`config.mk`:
```
export PLATFORM = ihp-sg13g2
export DESIGN_NAME = sobel_kernel
export DESIGN_NICKNAME = d
export VERILOG_FILES = /design/src/rtl/sobel_kernel.sv
export SDC_FILE = /design/constraint.sdc
export NUM_CORES = 1
export LEC_CHECK = 0
export BUFFER_PORTS_ARGS = -buffer_cell sg13g2_buf_2
export CORE_MARGIN = 20
export CORE_UTILIZATION = 41
export DETAILED_ROUTE_END_ITERATION = 8
export SETUP_SLACK_MARGIN = 0.4
export SLEW_MARGIN = 30
export SYNTH_ARGS = -nofsm -noshare
export SYNTH_HDL_FRONTEND = slang
export SYNTH_SLANG_ARGS = --single-unit
```
`constraint.sdc`:
```
create_clock -name clk -period 5.93 [get_ports clk]
set_input_delay 1.186 -clock clk [delete_from_list [all_inputs] [get_ports clk]]
set_output_delay 1.186 -clock clk [all_outputs]
set_load 0.01 [all_outputs]
```
`src/rtl/sobel_kernel.sv`:
```
`default_nettype none
// ============================================================================
// sobel_kernel : 3x3 column window + 3-stage |Gx|+|Gy| Sobel pipeline.
// Optional macro SOBEL_THRESH_EN turns the output into a binary edge map.
// Revision: 1.0
// ============================================================================
module sobel_kernel #(
    parameter int PIX_W       = 8,
    parameter int WIDTH_SOBEL = 8,
    parameter int THRESH      = 100
) (
    input  logic             clk,
    input  logic             rst,
    input  logic             frame_start,
    input  logic             line_start,
    input  logic             sobel_pulse,
    input  logic [PIX_W-1:0] pix_top,
    input  logic [PIX_W-1:0] pix_mid,
    input  logic [PIX_W-1:0] pix_bot,
    output logic             edge_valid,
    output logic [PIX_W-1:0] edge_pix,
    output logic             edge_last,
    output logic             frame_done
);

    localparam int         GW      = PIX_W + 3;
    localparam int         PIX_MAX = (1 << PIX_W) - 1;
    localparam logic [8:0] WIDTH_C = 9'(WIDTH_SOBEL);

    if ((THRESH < 0) || (THRESH > (1 << GW) - 1)) begin : g_thresh_range
        $error("sobel_kernel: THRESH out of range");
    end

    // a + 2b + c, zero-extended into the gradient width
    function automatic logic [GW-1:0] sum3(input logic [PIX_W-1:0] a,
                                           input logic [PIX_W-1:0] b,
                                           input logic [PIX_W-1:0] c);
        return {3'b000, a} + {2'b00, b, 1'b0} + {3'b000, c};
    endfunction

    function automatic logic [GW-1:0] abs_s(input logic [GW-1:0] v);
        return v[GW-1] ? (~v + GW'(1)) : v;
    endfunction

    // Window: index 0 is the oldest column, index 2 the newest
    logic [2:0][PIX_W-1:0] top_q, top_d, mid_q, mid_d, bot_q, bot_d;
    logic [8:0]            col_cnt_q, col_cnt_d;
    logic [1:0]            line_cnt_q, line_cnt_d;

    logic          v1_q, v1_d, last1_q, last1_d, fd1_q, fd1_d;
    logic [GW-1:0] gx_q, gx_d, gy_q, gy_d;
    logic          v2_q, v2_d, last2_q, last2_d, fd2_q, fd2_d;
    logic [GW-1:0] mag_q, mag_d;
    logic             edge_valid_q, edge_valid_d, edge_last_q, edge_last_d;
    logic             frame_done_q, frame_done_d;
    logic [PIX_W-1:0] edge_pix_q, edge_pix_d;

    logic clr, accept;

    always_comb begin
        top_d      = top_q;
        mid_d      = mid_q;
        bot_d      = bot_q;
        col_cnt_d  = col_cnt_q;
        line_cnt_d = line_cnt_q;
        clr        = frame_start | line_start;
        accept     = sobel_pulse && (clr || (col_cnt_q < WIDTH_C));

        if (clr) begin
            top_d     = '0;
            mid_d     = '0;
            bot_d     = '0;
            col_cnt_d = '0;
            if (frame_start)
                line_cnt_d = 2'd0;
            else if (line_cnt_q != 2'd3)
                line_cnt_d = line_cnt_q + 2'd1;
        end
        if (accept) begin
            top_d     = {pix_top, top_d[2:1]};
            mid_d     = {pix_mid, mid_d[2:1]};
            bot_d     = {pix_bot, bot_d[2:1]};
            col_cnt_d = col_cnt_d + 9'd1;
        end

        // A load coinciding with a clear leaves col_cnt at 1, so it never issues
        v1_d    = accept && (col_cnt_d >= 9'd3);
        last1_d = v1_d && (col_cnt_d == WIDTH_C);
        fd1_d   = last1_d && (line_cnt_q == 2'd3);
        gx_d    = sum3(top_d[2], mid_d[2], bot_d[2]) - sum3(top_d[0], mid_d[0], bot_d[0]);
        gy_d    = sum3(top_d[0], top_d[1], top_d[2]) - sum3(bot_d[0], bot_d[1], bot_d[2]);

        v2_d    = v1_q;
        last2_d = last1_q;
        fd2_d   = fd1_q;
        mag_d   = abs_s(gx_q) + abs_s(gy_q);

        edge_valid_d = v2_q;
        edge_last_d  = v2_q && last2_q;
        frame_done_d = v2_q && fd2_q;
`ifdef SOBEL_THRESH_EN
        edge_pix_d = (mag_q >= GW'(THRESH)) ? {PIX_W{1'b1}} : '0;
`else
        edge_pix_d = (mag_q > GW'(PIX_MAX)) ? {PIX_W{1'b1}} : mag_q[PIX_W-1:0];
`endif
    end

    always_ff @(posedge clk) begin
        if (rst) begin
            top_q        <= '0;
            mid_q        <= '0;
            bot_q        <= '0;
            col_cnt_q    <= '0;
            line_cnt_q   <= '0;
            v1_q         <= 1'b0;
            last1_q      <= 1'b0;
            fd1_q        <= 1'b0;
            gx_q         <= '0;
            gy_q         <= '0;
            v2_q         <= 1'b0;
            last2_q      <= 1'b0;
            fd2_q        <= 1'b0;
            mag_q        <= '0;
            edge_valid_q <= 1'b0;
            edge_last_q  <= 1'b0;
            frame_done_q <= 1'b0;
            edge_pix_q   <= '0;
        end else begin
            top_q        <= top_d;
            mid_q        <= mid_d;
            bot_q        <= bot_d;
            col_cnt_q    <= col_cnt_d;
            line_cnt_q   <= line_cnt_d;
            v1_q         <= v1_d;
            last1_q      <= last1_d;
            fd1_q        <= fd1_d;
            gx_q         <= gx_d;
            gy_q         <= gy_d;
            v2_q         <= v2_d;
            last2_q      <= last2_d;
            fd2_q        <= fd2_d;
            mag_q        <= mag_d;
            edge_valid_q <= edge_valid_d;
            edge_last_q  <= edge_last_d;
            frame_done_q <= frame_done_d;
            edge_pix_q   <= edge_pix_d;
        end
    end

    assign edge_valid = edge_valid_q;
    assign edge_pix   = edge_pix_q;
    assign edge_last  = edge_last_q;
    assign frame_done = frame_done_q;

endmodule
`default_nettype wire

```
# Yosys cells after proc, flatten, opt, wreduce, memory -nomap -nowiden
# Cells that the tools add are included.
# totals
word_cells	70
in_bits	29
output_inout_bits	11
regBits	133
# classes
n_reduce_logical	9
bitwise_logic	3
n_addsub	15
eq_ne	3
muxes	13
n_lt_le_gt_ge	3
# ops
operator	n
2-to-1 mux 24 bit	6
adder 10 x 8 -> 11 bit	4
adder 8 x 9 -> 10 bit	4
adder 11 x 1 -> 11 bit (second input constant)	2
2-to-1 mux 11 bit	2
inverter 11 bit	2
subtractor 11 bit	2
2-to-1 mux 9 bit	2
adder 11 bit	1
greater-than comparator 11 x 8 -> 1 bit (second input constant)	1
adder 9 x 1 -> 9 bit (second input constant)	1
== test 9 x 4 -> 1 bit (second input constant)	1
greater-or-equal comparator 9 x 2 -> 1 bit (second input constant)	1
less-than comparator 9 x 4 -> 1 bit (second input constant)	1
2-to-1 mux 8 bit	1
logical AND 1 bit	6
2-to-1 mux 2 bit	2
adder 2 x 1 -> 2 bit (second input constant)	1
== test 2 bit (second input constant)	1
inequality test 2 bit (second input constant)	1
AND reduction 2 bit	1
nonzero test 2 bit	1
logical OR 1 bit	1
OR 1 bit	1

# Depth between registers and ports, before layout
# Gate-level depths: netlist of run 1.
# logic_depth
word_depth	8
depth_mapped	23
depth_no_buf	17

# Worst setup path after synthesis of run 1
# Ideal clock, no wire load.
# synth_timing
path_type	input to register
startpoint	in frame_start
endpoint	reg gy_q[9]
n_path_buf	5
setup_ns	0.127
path_stages	22
slack_ns	2.000
required_ns	5.803
t_arrival_ns	3.803
path_cell_list	or2_1 -> buf_1 -> o21ai_1 -> buf_2 -> nor2_1 -> mux2_1 -> xnor2_1 -> or4_1 -> buf_4 -> and2_2 -> o21ai_1 -> nand3_1 -> buf_4 -> a21o_1 -> a221oi_1 -> a21o_1 -> a221oi_1 -> buf_4 -> o21ai_1 -> nand3_1 -> or4_1 -> o21ai_1
# synth_between
elab_chain_len	7
word_cells_on_any_way	12
classes_between	add/sub: 5; mux: 4; bitwise: 1; reduce/logical: 2
# synth_lines
element	line	rtl
from (decl)	14	input logic frame_start,
OR 1 bit (*)	66	clr = frame_start | line_start;
logical OR 1 bit	67	accept = sobel_pulse && (clr || (col_cnt_q < WIDTH_C));
logical AND 1 bit	67	
2-to-1 mux 24 bit	79	if (accept) begin
adder 8 x 9 -> 10 bit	38	return {3'b000, a} + {2'b00, b, 1'b0} + {3'b000, c};
adder 10 x 8 -> 11 bit	38	
subtractor 11 bit (*)	91	gy_d = sum3(top_d[0], top_d[1], top_d[2]) - sum3(bot_d[0], bot_d[1], bot_d[2]);
to (signal assigned)	138	gy_q <= gy_d;
to (decl)	51	logic [GW-1:0] gx_q, gx_d, gy_q, gy_d;
# Mark *: on every way between the ends. The rest lies on a longest branch, timed or not.
# A chain may end at the register's enable or synchronous reset.

# Worst setup path in the final report of run 1
# layout_timing
startpoint	in line_start
endpoint	reg gy_q[9]
# layout_between
elab_chain_len	7
word_cells_on_any_way	12
classes_between	add/sub: 5; mux: 4; bitwise: 1; reduce/logical: 2
# layout_lines
element	line	rtl
from (decl)	15	input logic line_start,
OR 1 bit (*)	66	
logical OR 1 bit	67	
logical AND 1 bit	67	
2-to-1 mux 24 bit	79	
adder 8 x 9 -> 10 bit	38	
adder 10 x 8 -> 11 bit	38	
subtractor 11 bit (*)	91	
# Marked as above.

==> run_summary.xml, run 1 <==
<?xml version="1.0" encoding="UTF-8"?>
<metrics>
  <group name="outcome">
    <metric name="run_status" unit="">finished with violations</metric>
    <metric name="failed_checks" unit="">fanout limit</metric>
  </group>
  <group name="clock_tree">
    <metric name="clock_insertion_delay_at_the_later_pin_of_the_skew_report" unit="ps">370</metric>
    <metric name="tritoncts.num_buffers" unit="">49</metric>
    <metric name="h_tree_levels" unit="">5</metric>
    <metric name="cts_hold_buffers" unit="">0</metric>
    <metric name="cts_tree" unit="">done</metric>
    <metric name="cts_resized" unit="">0</metric>
    <metric name="worst_setup_hold_path_clk_slew" unit="ps">20</metric>
    <metric name="cts_sinks" unit="">131</metric>
    <metric name="cts_setup_buffers" unit="">0</metric>
    <metric name="clk_root_buffer_cell" unit="">sg13g2_buf_8</metric>
    <metric name="clockBufferDepth" unit="">3</metric>
  </group>
  <group name="global_route">
    <metric name="gr-usage-all-layers" unit="%">7.566</metric>
    <metric name="grt.overflow.total" unit="">0</metric>
    <metric name="number_of_global_route_vias_before_repair" unit="">8726</metric>
    <metric name="wire_length_of_the_first_global_routing_pass" unit="um">55200</metric>
    <metric name="antenna_found_initial" unit="">0</metric>
    <metric name="grt_start_max_net_pins" unit="">17</metric>
  </group>
  <group name="sta">
    <metric name="timing.setup.tns" unit="ps">0</metric>
    <metric name="fin_crit" unit="ps">4688</metric>
    <metric name="rsz_0062_raised_after_global_routing" unit="">no</metric>
    <metric name="timing.final.hold_violations" unit="">0</metric>
    <metric name="max_fanout_violation_count" unit="">1</metric>
    <metric name="slew_viol_final" unit="">0</metric>
    <metric name="relSlewSlack" unit="%">75.54</metric>
    <metric name="slew_of_the_pin_with_the_lowest_slew_margin" unit="ps">613.3</metric>
    <metric name="layout_worst_path_cycle_share" unit="%">79.06</metric>
    <metric name="final.setup_skew" unit="ps">9.993</metric>
    <metric name="final-setup-viol-count" unit="">0</metric>
    <metric name="achievable-frequency" unit="GHz">0.2133</metric>
  </group>
  <group name="power_and_ir_drop">
    <metric name="power_per_unit_of_standard_cell_area" unit="mW/mm^2">152.3</metric>
    <metric name="total_leakage_power" unit="nW">1480</metric>
    <metric name="combinationalPowerShare" unit="%">19.4</metric>
    <metric name="irDropWorstVdd" unit="mV">4.506</metric>
    <metric name="switching_share" unit="%">22.52</metric>
    <metric name="int_pwr" unit="W">0.002418</metric>
    <metric name="p_sw" unit="W">0.0007030</metric>
    <metric name="seq_power_share" unit="%">43.9</metric>
    <metric name="clockPowerShare" unit="%">36.7</metric>
  </group>
  <group name="layout">
    <metric name="most_common_cell_after_layout_fill_and_taps_aside" unit="">sg13g2_xnor2_1</metric>
    <metric name="cell_area_after_layout" unit="sq mm">0.02050</metric>
    <metric name="fin_cells" unit="">1489</metric>
    <metric name="fillers" unit="">2559</metric>
    <metric name="total_area_of_multi_input_combinational_cells" unit="sq mm">0.01055</metric>
    <metric name="final_cell_mix" unit="">sg13g2_xnor2_1 (146), sg13g2_nand2_1 (141), sg13g2_nor2_1 (136), sg13g2_dfrbpq_1 (131), sg13g2_tiehi (131)</metric>
    <metric name="syn2layout_area_growth" unit="%">14.28</metric>
    <metric name="nNetsFinal" unit="">1517</metric>
    <metric name="layout-drive-gt1-share" unit="%">6.380</metric>
    <metric name="ff_latch_area" unit="sq mm">0.006418</metric>
    <metric name="insertedDiodeCount" unit="">0</metric>
  </group>
  <group name="floorplan">
    <metric name="fp.dieArea" unit="sq mm">0.06208</metric>
    <metric name="die_outline_height" unit="um">249.2</metric>
    <metric name="fp.dieW" unit="um">249.2</metric>
    <metric name="floorplan.initialDensity" unit="%">42.09</metric>
    <metric name="core_rows" unit="">54</metric>
    <metric name="tapcell.inserted" unit="">0</metric>
    <metric name="core_region_area" unit="sq mm">0.04262</metric>
    <metric name="number_of_top_level_pins" unit="">40</metric>
  </group>
  <group name="routing">
    <metric name="route.vias.total" unit="">8701</metric>
    <metric name="drt_first_pass_iters" unit="">5</metric>
    <metric name="drt-total-wl" unit="um">34670</metric>
    <metric name="post-route-drc-count" unit="">0</metric>
    <metric name="initialDrtViolationCount" unit="">430</metric>
    <metric name="drt-wirelength-per-cell" unit="um">23.29</metric>
    <metric name="antenna_violating_nets_post_route" unit="">0</metric>
    <metric name="route.detailed.vias_per_inst" unit="">5.844</metric>
  </group>
  <group name="critical_path">
    <metric name="critical_path_class" unit="">input port to register</metric>
    <metric name="data_arrival_critical_path" unit="ps">4920</metric>
    <metric name="worstSetupStartpointType" unit="">input port</metric>
    <metric name="cp_slowest_stage_delay" unit="ps">350</metric>
    <metric name="cp_max_fo" unit="">8</metric>
    <metric name="crit_buf_inv" unit="">2</metric>
    <metric name="critical-path-top-delay-family" unit="">compound AO/OA/AOI/OAI gates</metric>
    <metric name="cell_with_the_biggest_individual_delay_on_the_critical_path" unit="">sg13g2_nor2_1</metric>
    <metric name="path_cells" unit="">buf_2 &gt; or2_1 &gt; a21oi_2 &gt; nor2_1 &gt; buf_1 &gt; a22oi_1 &gt; xnor2_1 &gt; nand3_1 &gt; nand4_1 &gt; o21ai_1 &gt; nand3_1 &gt; a21o_1 &gt; a221oi_1 &gt; a21o_1 &gt; a221oi_1 &gt; o21ai_1 &gt; nand3_1 &gt; or4_1 &gt; o21ai_1</metric>
    <metric name="worstPathRequired" unit="ps">6170</metric>
    <metric name="end_kind" unit="">register</metric>
  </group>
  <group name="placed_design">
    <metric name="dpl_cell_area" unit="sq mm">0.01898</metric>
    <metric name="finalWeightedCongestion" unit="">0.4917</metric>
    <metric name="port-buffer-count" unit="">39</metric>
    <metric name="dpl.hpwl" unit="um">27250</metric>
    <metric name="placedCellCount" unit="">1437</metric>
  </group>
  <group name="synth">
    <metric name="most_used_dff_post_synth" unit="">sg13g2_dfrbpq_1</metric>
    <metric name="post_synth.cell_area_avg" unit="sq um">13.90</metric>
    <metric name="ys_ff_latch" unit="">131</metric>
    <metric name="cell_type_with_the_largest_total_area_after_synthesis" unit="">sg13g2_dfrbpq_1</metric>
    <metric name="synth_seq_area_share" unit="%">35.78</metric>
    <metric name="syn-cell-area" unit="sq mm">0.01794</metric>
    <metric name="netlist_top_cells_area" unit="">sg13g2_dfrbpq_1 (36%), sg13g2_xnor2_1 (12%), sg13g2_nand2_1 (5.7%)</metric>
    <metric name="yosysUniqueCellTypes" unit="">34</metric>
    <metric name="yosys_warnings" unit="">1</metric>
    <metric name="post_synth_inst_count" unit="">1290</metric>
    <metric name="synth_top_area_share" unit="%">35.78</metric>
  </group>
  <group name="flow_run">
    <metric name="max_cap_viol_count" unit="">0</metric>
  </group>
  <group name="hold_path">
    <metric name="hp-class" unit="">register to register</metric>
  </group>
</metrics>
-- final cells by class --
type	count	share of cell area [%]
clock inverter	3	0.07966
multi-input combinational	1029	51.45
clock buffer	49	7.338
timing repair buffer	108	4.178
inverter	38	1.009
tie	131	4.638
sequential	131	31.31
-- stage by stage --
step / total power (W) / hold WS (ps) / setup WS, ps / utilization, %
detailed placement: 0.001986 / 246.0 / 927.8 / 44.53
global placement: 0.001975 / 246.0 / 1009 / 44.53
finish: 0.003122 / 254.9 / 1242 / 48.10
CTS: 0.003139 / 255.9 / 1286 / 48.10
global route: 0.003271 / 261.7 / 919.2 / 48.10
floorplan: 0.001875 / 244.0 / 2000 / -
-- power groups by stage --
| stage | sequential, W | combinational, W | clock (W) |
|---|---|---|---|
| after global placement | 0.00138 | 0.000595 | 0 |
| after CTS | 0.00137 | 0.000607 | 0.00116 |
| after floorplan | 0.00137 | 0.000501 | 0 |
| after detailed placement | 0.00138 | 0.000605 | 0 |
| after global routing | 0.00138 | 0.000684 | 0.00121 |
| final | 0.00137 | 0.000606 | 0.00115 |
-- flip-flops by register name (all words and copies together) (netlist names), 2 cells and up --
name	flops
gx_q	11
mag_q	10
col_cnt_q	9
edge_pix	8
gy_q	10
top_q	24
bot_q	24
line_cnt_q	2
mid_q	24
-- cells by family (layout without fill, tap and decap cells) --
family | Yosys count | count (layout) | synth area share, %
AND/OR/NAND/NOR | 552 | 552 | 26.18
AO/OA/AOI/OAI | 253 | 253 | 13.80
XOR/XNOR | 190 | 190 | 15.38
flip-flops | 131 | 131 | 35.78
buffers and inverters | 129 | 198 | 5.382
multiplexers | 34 | 34 | 3.439
other | 1 | 131 | 0.04046
-- synthesized netlist by cell type (all sizes together) (25+ instances only) --
| cell | number |
|---|---|
| nand2 | 141 |
| nand3 | 65 |
| nor2 | 138 |
| inv | 38 |
| nand2b | 25 |
| o21ai | 103 |
| xor2 | 44 |
| and2 | 51 |
| nor2b | 42 |
| dfrbpq | 131 |
| nor3 | 25 |
| buf | 91 |
| mux2 | 34 |
| a21oi | 97 |
| xnor2 | 146 |
-- routing by layer --
layer	global-route usage, %	wire (um)	up-vias
Metal1	-	-	4659
Metal2	18.28	17720	3806
Metal3	12.50	15420	228
Metal4	0.05654	1405	8
Metal5	0.02792	124	-
-- worst paths after layout --
check	slack, ps	to	depth (start not counted)	startpoint
worst min-delay path	250	frame_done$_SDFF_PP0_	1	fd2_q$_SDFF_PP0_
worst min register to register	250	frame_done$_SDFF_PP0_	1	fd2_q$_SDFF_PP0_
worst max-delay path	1240	gy_q[9]$_SDFF_PP0_	19	line_start
worst max register to register	1450	gy_q[9]$_SDFF_PP0_	19	col_cnt_q[8]$_SDFF_PP0_
No activity file was read; power rests on OpenSTA's default activity.
==> run 2, diff against run 1 <==
- ABC_AREA: default -> 1
- clock period: 5.93 -> 4.7 ns (I/O delays scaled with it)
==> run 2 against run 1 <==
Compared with the run above:
- the flow still finishes with violations (fanout limit)
- register-to-register slack got worse by 80 ps
- wire length shrank 26%
- final cell count decreased by 6.0%
==> run_summary.xml, run 2 <==
<?xml version="1.0" encoding="UTF-8"?>
<metrics>
  <group name="synth">
    <metric name="synth_top_area_share" unit="%">39.97</metric>
    <metric name="cell_type_with_the_largest_total_area_after_synthesis" unit="">sg13g2_dfrbpq_1</metric>
    <metric name="synth_comb_area_leader" unit="">simple AND/OR/NAND/NOR gates</metric>
    <metric name="yosys_warnings" unit="">1</metric>
    <metric name="most_used_dff_post_synth" unit="">sg13g2_dfrbpq_1</metric>
    <metric name="ys_ff_latch" unit="">131</metric>
    <metric name="post_synth_mux_area_share" unit="%">0.1130</metric>
    <metric name="yosysUniqueCellTypes" unit="">33</metric>
    <metric name="netlist_top_cells_area" unit="">sg13g2_dfrbpq_1 (40%), sg13g2_nand2_1 (7.7%), sg13g2_xnor2_1 (6.3%)</metric>
    <metric name="synthSimpleGateAreaFrac" unit="%">30.15</metric>
    <metric name="yosys-top-cells-count" unit="">sg13g2_nand2_1 (171), sg13g2_dfrbpq_1 (131), sg13g2_nor2_1 (129), sg13g2_inv_1 (110), sg13g2_o21ai_1 (74)</metric>
    <metric name="post_synth_inst_count" unit="">1174</metric>
    <metric name="syn-cell-area" unit="sq mm">0.01606</metric>
    <metric name="yosys.cell_count.top_type" unit="">sg13g2_nand2_1</metric>
    <metric name="synth_seq_area_share" unit="%">39.97</metric>
    <metric name="fraction_of_the_mapped_netlist_area_in_compound_gates" unit="%">10.18</metric>
    <metric name="synth_xor_area_share" unit="%">11.66</metric>
    <metric name="post_synth.cell_area_avg" unit="sq um">13.68</metric>
  </group>
  <group name="placed_design">
    <metric name="finalWeightedCongestion" unit="">0.4890</metric>
    <metric name="port-buffer-count" unit="">39</metric>
    <metric name="setup_ws_pre_cts" unit="ps">505.6</metric>
    <metric name="dpl.hpwl" unit="um">20390</metric>
  </group>
  <group name="floorplan">
    <metric name="tapcell.inserted" unit="">0</metric>
    <metric name="fp.dieW" unit="um">237.9</metric>
    <metric name="die_outline_height" unit="um">237.9</metric>
    <metric name="number_of_top_level_pins" unit="">40</metric>
    <metric name="core_rows" unit="">51</metric>
    <metric name="fp.dieArea" unit="sq mm">0.05660</metric>
    <metric name="core_region_area" unit="sq mm">0.03803</metric>
    <metric name="floorplan.initialDensity" unit="%">42.22</metric>
  </group>
  <group name="clock_tree">
    <metric name="cts_hold_buffers" unit="">0</metric>
    <metric name="clk_root_buffer_cell" unit="">sg13g2_buf_8</metric>
    <metric name="clock_insertion_delay_at_the_later_pin_of_the_skew_report" unit="ps">370</metric>
    <metric name="cts_sinks" unit="">131</metric>
    <metric name="cts_tree" unit="">done</metric>
    <metric name="clockBufferDepth" unit="">3</metric>
    <metric name="tritoncts.num_buffers" unit="">49</metric>
    <metric name="cts_setup_buffers" unit="">0</metric>
    <metric name="cts_resized" unit="">0</metric>
    <metric name="h_tree_levels" unit="">5</metric>
    <metric name="worst_setup_hold_path_clk_slew" unit="ps">20</metric>
  </group>
  <group name="critical_path">
    <metric name="data_arrival_critical_path" unit="ps">4080</metric>
    <metric name="worst_path_most_repeated_cell" unit="">sg13g2_nand2_2</metric>
    <metric name="critical_path_class" unit="">input port to register</metric>
    <metric name="worstPathRequired" unit="ps">4950</metric>
    <metric name="cell_with_the_biggest_individual_delay_on_the_critical_path" unit="">sg13g2_nor2b_1</metric>
    <metric name="cp_max_fo" unit="">8</metric>
    <metric name="worstSetupStartpointType" unit="">input port</metric>
    <metric name="end_kind" unit="">register</metric>
    <metric name="cp_slowest_stage_delay" unit="ps">280</metric>
  </group>
  <group name="power_and_ir_drop">
    <metric name="total_leakage_power" unit="nW">1300</metric>
    <metric name="power.total" unit="W">0.004124</metric>
    <metric name="power_per_unit_of_standard_cell_area" unit="mW/mm^2">221.5</metric>
    <metric name="irDropWorstVdd" unit="mV">4.200</metric>
  </group>
  <group name="layout">
    <metric name="insertedDiodeCount" unit="">0</metric>
    <metric name="ff_latch_area" unit="sq mm">0.006418</metric>
    <metric name="nNetsFinal" unit="">1427</metric>
    <metric name="most_common_cell_after_layout_fill_and_taps_aside" unit="">sg13g2_nand2_1</metric>
    <metric name="total_area_of_multi_input_combinational_cells" unit="sq mm">0.008366</metric>
    <metric name="final_cell_mix" unit="">sg13g2_nand2_1 (171), sg13g2_dfrbpq_1 (131), sg13g2_tiehi (131), sg13g2_nor2_1 (129), sg13g2_inv_1 (113)</metric>
    <metric name="final_util" unit="%">48.96</metric>
    <metric name="fillers" unit="">2303</metric>
    <metric name="layout-drive-gt1-share" unit="%">8.649</metric>
    <metric name="top_regs" unit="">bot_q (24), mid_q (24), top_q (24)</metric>
    <metric name="syn2layout_area_growth" unit="%">15.97</metric>
  </group>
  <group name="sta">
    <metric name="timing.final.hold_violations" unit="">0</metric>
    <metric name="final.setup_skew" unit="ps">7.626</metric>
    <metric name="achievable-frequency" unit="GHz">0.2612</metric>
    <metric name="timing.setup.tns" unit="ps">0</metric>
    <metric name="slew_viol_final" unit="">0</metric>
    <metric name="hold_ws" unit="ps">258.4</metric>
    <metric name="rsz_0062_raised_after_global_routing" unit="">no</metric>
    <metric name="fin_crit" unit="ps">3828</metric>
    <metric name="relSlewSlack" unit="%">85.93</metric>
    <metric name="layout_worst_path_cycle_share" unit="%">81.45</metric>
    <metric name="postLayoutSetupSlackWorst" unit="ps">872.1</metric>
    <metric name="final-setup-viol-count" unit="">0</metric>
    <metric name="slew_of_the_pin_with_the_lowest_slew_margin" unit="ps">352.8</metric>
    <metric name="max_fanout_violation_count" unit="">1</metric>
  </group>
  <group name="routing">
    <metric name="drt-total-wl" unit="um">25720</metric>
    <metric name="route.detailed.vias_per_inst" unit="">5.133</metric>
    <metric name="route.vias.total" unit="">7181</metric>
    <metric name="initialDrtViolationCount" unit="">241</metric>
    <metric name="antenna_violating_nets_post_route" unit="">0</metric>
    <metric name="drt-wirelength-per-cell" unit="um">18.38</metric>
    <metric name="drt_first_pass_iters" unit="">4</metric>
    <metric name="post-route-drc-count" unit="">0</metric>
  </group>
  <group name="global_route">
    <metric name="grt.overflow.total" unit="">0</metric>
    <metric name="grt_start_max_net_pins" unit="">17</metric>
    <metric name="number_of_global_route_vias_before_repair" unit="">7420</metric>
    <metric name="wire_length_of_the_first_global_routing_pass" unit="um">42770</metric>
    <metric name="gr-usage-all-layers" unit="%">6.165</metric>
    <metric name="antenna_found_initial" unit="">0</metric>
  </group>
  <group name="outcome">
    <metric name="failed_checks" unit="">fanout limit</metric>
    <metric name="run_status" unit="">finished with violations</metric>
  </group>
  <group name="flow_run">
    <metric name="max_cap_viol_count" unit="">0</metric>
  </group>
  <group name="hold_path">
    <metric name="hp-class" unit="">register to register</metric>
  </group>
</metrics>
run 2: metal layers:
metal   vias up  wire [um]  global-route usage (%)
Metal4        0        346                       0
Metal2     3015      13380                   14.25
Metal1     4106          -                       -
Metal3       60      11990                   10.75
Metal5        -          0                       0
run 2: layout make-up:
| cell class | instances | area share, % |
|---|---|---|
| clock buffer | 49 | 8.078 |
| clock inverter | 3 | 0.08769 |
| inverter | 112 | 3.293 |
| multi-input combinational | 879 | 44.93 |
| sequential | 131 | 34.46 |
| tie | 131 | 5.106 |
| timing repair buffer | 94 | 4.044 |
run 2: worst paths after layout:
check	end	cells past startpoint	slack, ps	startpoint
min	fd2_q$_SDFF_PP0_	1	260	fd1_q$_SDFF_PP0_
max reg2reg	gx_q[10]$_SDFF_PP0_	32	1370	col_cnt_q[4]$_SDFF_PP0_
min reg2reg	fd2_q$_SDFF_PP0_	1	260	fd1_q$_SDFF_PP0_
max	gx_q[10]$_SDFF_PP0_	32	870	line_start
run 2: cells by family (layout without fill, tap and decap cells):
family / Yosys count / after routing
DFF: 131 / 131
AOI/OAI and AO/OA: 169 / 169
muxes: 1 / 1
xor gates and xnor gates: 129 / 129
other: 1 / 131
and+or+nand+nor: 580 / 580
buffers and inverters: 163 / 258
run 2: metrics by stage:
step / instance area, sq um / cells
after floorplan: 17000 / 1304
after global placement: 17100 / 1347
after detailed placement: 17100 / 1347
after CTS: 18620 / 1399
after global routing: 18620 / 1399
final: 18620 / 1399
run 2: power breakdown:
part	switching, W	internal [W]
combinational	0.000525	0.000418
sequential	0.0000356	0.00172
clock	0.000417	0.00101
total	0.000978	0.00314
run 2: worst max-delay path, delay by kind of cell:
family | cells | cell delay, ps
simple gates | 24 | 1780
buf+inv | 4 | 640
compound gates | 3 | 470
xor+xnor | 1 | 220
==> run 3, diff against run 2 <==
- clock period: 4.7 -> 3.8 ns (I/O delays scaled with it)
==> run 3 against run 2 <==
Compared with the run above:
- the run still ends with fanout limit unresolved
- worst setup slack worse by 270 ps
- die area unchanged
- register-to-register slack got worse by 640 ps
- sequential cell count unchanged
- clock power up 23%
- sequential share of layout area decreased by 0.84 points
- critical path depth did not move
- first-iteration DRC count down 0.41%
- worst hold slack got worse by 3.2 ps
- power rose by 24%
- non-clock buffer count is 43 higher
- highest routed layer unchanged
==> run_summary.xml, run 3 (synthesis gave the netlist of run 2 again) <==
<?xml version="1.0" encoding="UTF-8"?>
<metrics>
  <group name="outcome">
    <metric name="run_status" unit="">finished with violations</metric>
    <metric name="failed_checks" unit="">fanout limit</metric>
  </group>
  <group name="sta">
    <metric name="final.setup_skew" unit="ps">6.195</metric>
    <metric name="timing.final.hold_violations" unit="">0</metric>
    <metric name="fin_crit" unit="ps">3195</metric>
    <metric name="max_fanout_violation_count" unit="">1</metric>
    <metric name="achievable-frequency" unit="GHz">0.3130</metric>
    <metric name="relSlewSlack" unit="%">86.44</metric>
    <metric name="slew_viol_final" unit="">0</metric>
    <metric name="slew_of_the_pin_with_the_lowest_slew_margin" unit="ps">339.9</metric>
    <metric name="timing.setup.tns" unit="ps">0</metric>
    <metric name="rsz_0062_raised_after_global_routing" unit="">no</metric>
    <metric name="layout_worst_path_cycle_share" unit="%">84.08</metric>
    <metric name="final-setup-viol-count" unit="">0</metric>
  </group>
  <group name="routing">
    <metric name="route.vias.total" unit="">7413</metric>
    <metric name="antenna_violating_nets_post_route" unit="">0</metric>
    <metric name="detail_route_metal4_wl" unit="um">385</metric>
    <metric name="detail_route.wirelength.metal2" unit="um">14190</metric>
    <metric name="wl_metal3" unit="um">12210</metric>
    <metric name="route.detailed.vias_per_inst" unit="">5.141</metric>
    <metric name="highest-signal-layer" unit="">Metal4</metric>
    <metric name="drt-total-wl" unit="um">26780</metric>
    <metric name="drt_first_pass_iters" unit="">4</metric>
    <metric name="post-route-drc-count" unit="">0</metric>
    <metric name="drt-wirelength-per-cell" unit="um">18.57</metric>
    <metric name="initialDrtViolationCount" unit="">240</metric>
  </group>
  <group name="power_and_ir_drop">
    <metric name="power.total" unit="W">0.005127</metric>
    <metric name="total_leakage_power" unit="nW">1288</metric>
    <metric name="irDropWorstVdd" unit="mV">8.211</metric>
    <metric name="power_per_unit_of_standard_cell_area" unit="mW/mm^2">268.7</metric>
  </group>
  <group name="critical_path">
    <metric name="ff2ff_setup_slack" unit="ps">730</metric>
    <metric name="crit_buf_inv" unit="">4</metric>
    <metric name="end_kind" unit="">register</metric>
    <metric name="cp.depth" unit="">32</metric>
    <metric name="critical_path_class" unit="">input port to register</metric>
    <metric name="critical-path-top-delay-family" unit="">simple AND/OR/NAND/NOR gates</metric>
    <metric name="cell_with_the_biggest_individual_delay_on_the_critical_path" unit="">sg13g2_nand2_2</metric>
    <metric name="cp_slowest_stage_delay" unit="ps">150</metric>
    <metric name="timing.rr.end" unit="">gy_q[10]$_SDFF_PP0_</metric>
    <metric name="reg2regPathDepth" unit="">32</metric>
    <metric name="worst_path_most_repeated_cell" unit="">sg13g2_nand2_2</metric>
    <metric name="data_arrival_critical_path" unit="ps">3430</metric>
    <metric name="cp_max_fo" unit="">8</metric>
    <metric name="worstSetupStartpointType" unit="">input port</metric>
    <metric name="worst_setup_path_endpoint" unit="">gy_q[10]$_SDFF_PP0_</metric>
    <metric name="r2r-start" unit="">col_cnt_q[8]$_SDFF_PP0_</metric>
    <metric name="worstPathRequired" unit="ps">4040</metric>
    <metric name="setup.worst_path.start" unit="">line_start</metric>
  </group>
  <group name="clock_tree">
    <metric name="clockBufferDepth" unit="">3</metric>
    <metric name="cts_sinks" unit="">131</metric>
    <metric name="cts_hold_buffers" unit="">0</metric>
    <metric name="cts_tree" unit="">done</metric>
    <metric name="clock_insertion_delay_at_the_later_pin_of_the_skew_report" unit="ps">370</metric>
    <metric name="tritoncts.num_buffers" unit="">49</metric>
    <metric name="h_tree_levels" unit="">5</metric>
    <metric name="clk_root_buffer_cell" unit="">sg13g2_buf_8</metric>
    <metric name="worst_setup_hold_path_clk_slew" unit="ps">20</metric>
  </group>
  <group name="layout">
    <metric name="nNetsFinal" unit="">1470</metric>
    <metric name="syn2layout_area_growth" unit="%">18.85</metric>
    <metric name="insertedDiodeCount" unit="">0</metric>
    <metric name="layout-drive-gt1-share" unit="%">11.03</metric>
    <metric name="top_regs" unit="">bot_q (24), mid_q (24), top_q (24)</metric>
    <metric name="most_common_cell_after_layout_fill_and_taps_aside" unit="">sg13g2_nand2_1</metric>
    <metric name="final_cell_mix" unit="">sg13g2_nand2_1 (170), sg13g2_dfrbpq_1 (131), sg13g2_tiehi (131), sg13g2_nor2_1 (127), sg13g2_inv_1 (112)</metric>
    <metric name="final_util" unit="%">50.18</metric>
  </group>
  <group name="global_route">
    <metric name="antenna_found_initial" unit="">0</metric>
    <metric name="grt.overflow.total" unit="">0</metric>
    <metric name="grt_start_max_net_pins" unit="">17</metric>
    <metric name="wire_length_of_the_first_global_routing_pass" unit="um">43650</metric>
    <metric name="gr-usage-all-layers" unit="%">6.340</metric>
    <metric name="number_of_global_route_vias_before_repair" unit="">7441</metric>
  </group>
  <group name="floorplan">
    <metric name="core_region_area" unit="sq mm">0.03803</metric>
    <metric name="floorplan.initialDensity" unit="%">42.22</metric>
    <metric name="number_of_top_level_pins" unit="">40</metric>
    <metric name="die_outline_height" unit="um">237.9</metric>
    <metric name="core_rows" unit="">51</metric>
    <metric name="fp.dieW" unit="um">237.9</metric>
    <metric name="fp.dieArea" unit="sq mm">0.05660</metric>
    <metric name="tapcell.inserted" unit="">0</metric>
  </group>
  <group name="placed_design">
    <metric name="dpl.hpwl" unit="um">20740</metric>
    <metric name="port-buffer-count" unit="">39</metric>
    <metric name="finalWeightedCongestion" unit="">0.4901</metric>
  </group>
  <group name="hold_path">
    <metric name="hp-class" unit="">register to register</metric>
  </group>
  <group name="flow_run">
    <metric name="max_cap_viol_count" unit="">0</metric>
  </group>
</metrics>
-- run 3: cell types whose count changed in the layout (fill, tap and decap cells not counted), sizes merged --
cell	change
buf	+43
-- run 3: report_power, final --
| group | total (W) | internal, W | switching, W |
|---|---|---|---|
| clock | 0.00176 | 0.00125 | 0.000508 |
| combinational | 0.00120 | 0.000536 | 0.000664 |
| sequential | 0.00217 | 0.00212 | 0.0000460 |
| total | 0.00513 | 0.00391 | 0.00122 |
-- run 3: worst min path at each step --
stage                                    to               start  slack, ps  cells after the start
floorplan           edge_valid_d$_SDFF_PP0_     v1_q$_SDFF_PP0_        250                      1
global placement         last2_q$_SDFF_PP0_  last1_q$_SDFF_PP0_        250                      1
detailed placement       last2_q$_SDFF_PP0_  last1_q$_SDFF_PP0_        250                      1
CTS                      last2_q$_SDFF_PP0_  last1_q$_SDFF_PP0_        260                      1
global route               fd2_q$_SDFF_PP0_    fd1_q$_SDFF_PP0_        260                      1
finish                   last2_q$_SDFF_PP0_  last1_q$_SDFF_PP0_        260                      1
-- run 3: final cells by class --
type	count	area, sq um
repair buffers	137	1163
flip-flops and latches	131	6418
clock inverters	3	16.33
multi-input cells	879	8417
fillers	2241	18950
clock buffers	49	1504
tie cells	131	950.7
inverters	112	615.1
-- run 3: metrics by stage --
step	area [sq um]	cells	hold WS, ps	worst slack [ps]
2_1_floorplan	17000	1304	246.4	556.3
3_3_place_gp	17260	1361	252.1	154.8
3_5_place_dp	17260	1361	249.2	76.91
4_1_cts	18780	1413	256.7	427.0
5_1_grt	19080	1442	261.3	362.4
6_report	19080	1442	255.2	605.1
-- run 3: repair_timing --
action,in CTS,in global routing
endpoints found under the setup margin,0,9
gates resized for setup,0,25
setup buffers,0,29
-- run 3: per-layer routing --
metal / vias up / global-route usage [%]
Metal5: - / 0
Metal3: 79 / 10.88
Metal2: 3132 / 14.82
Metal1: 4202 / -
Metal4: 0 / 0.06098
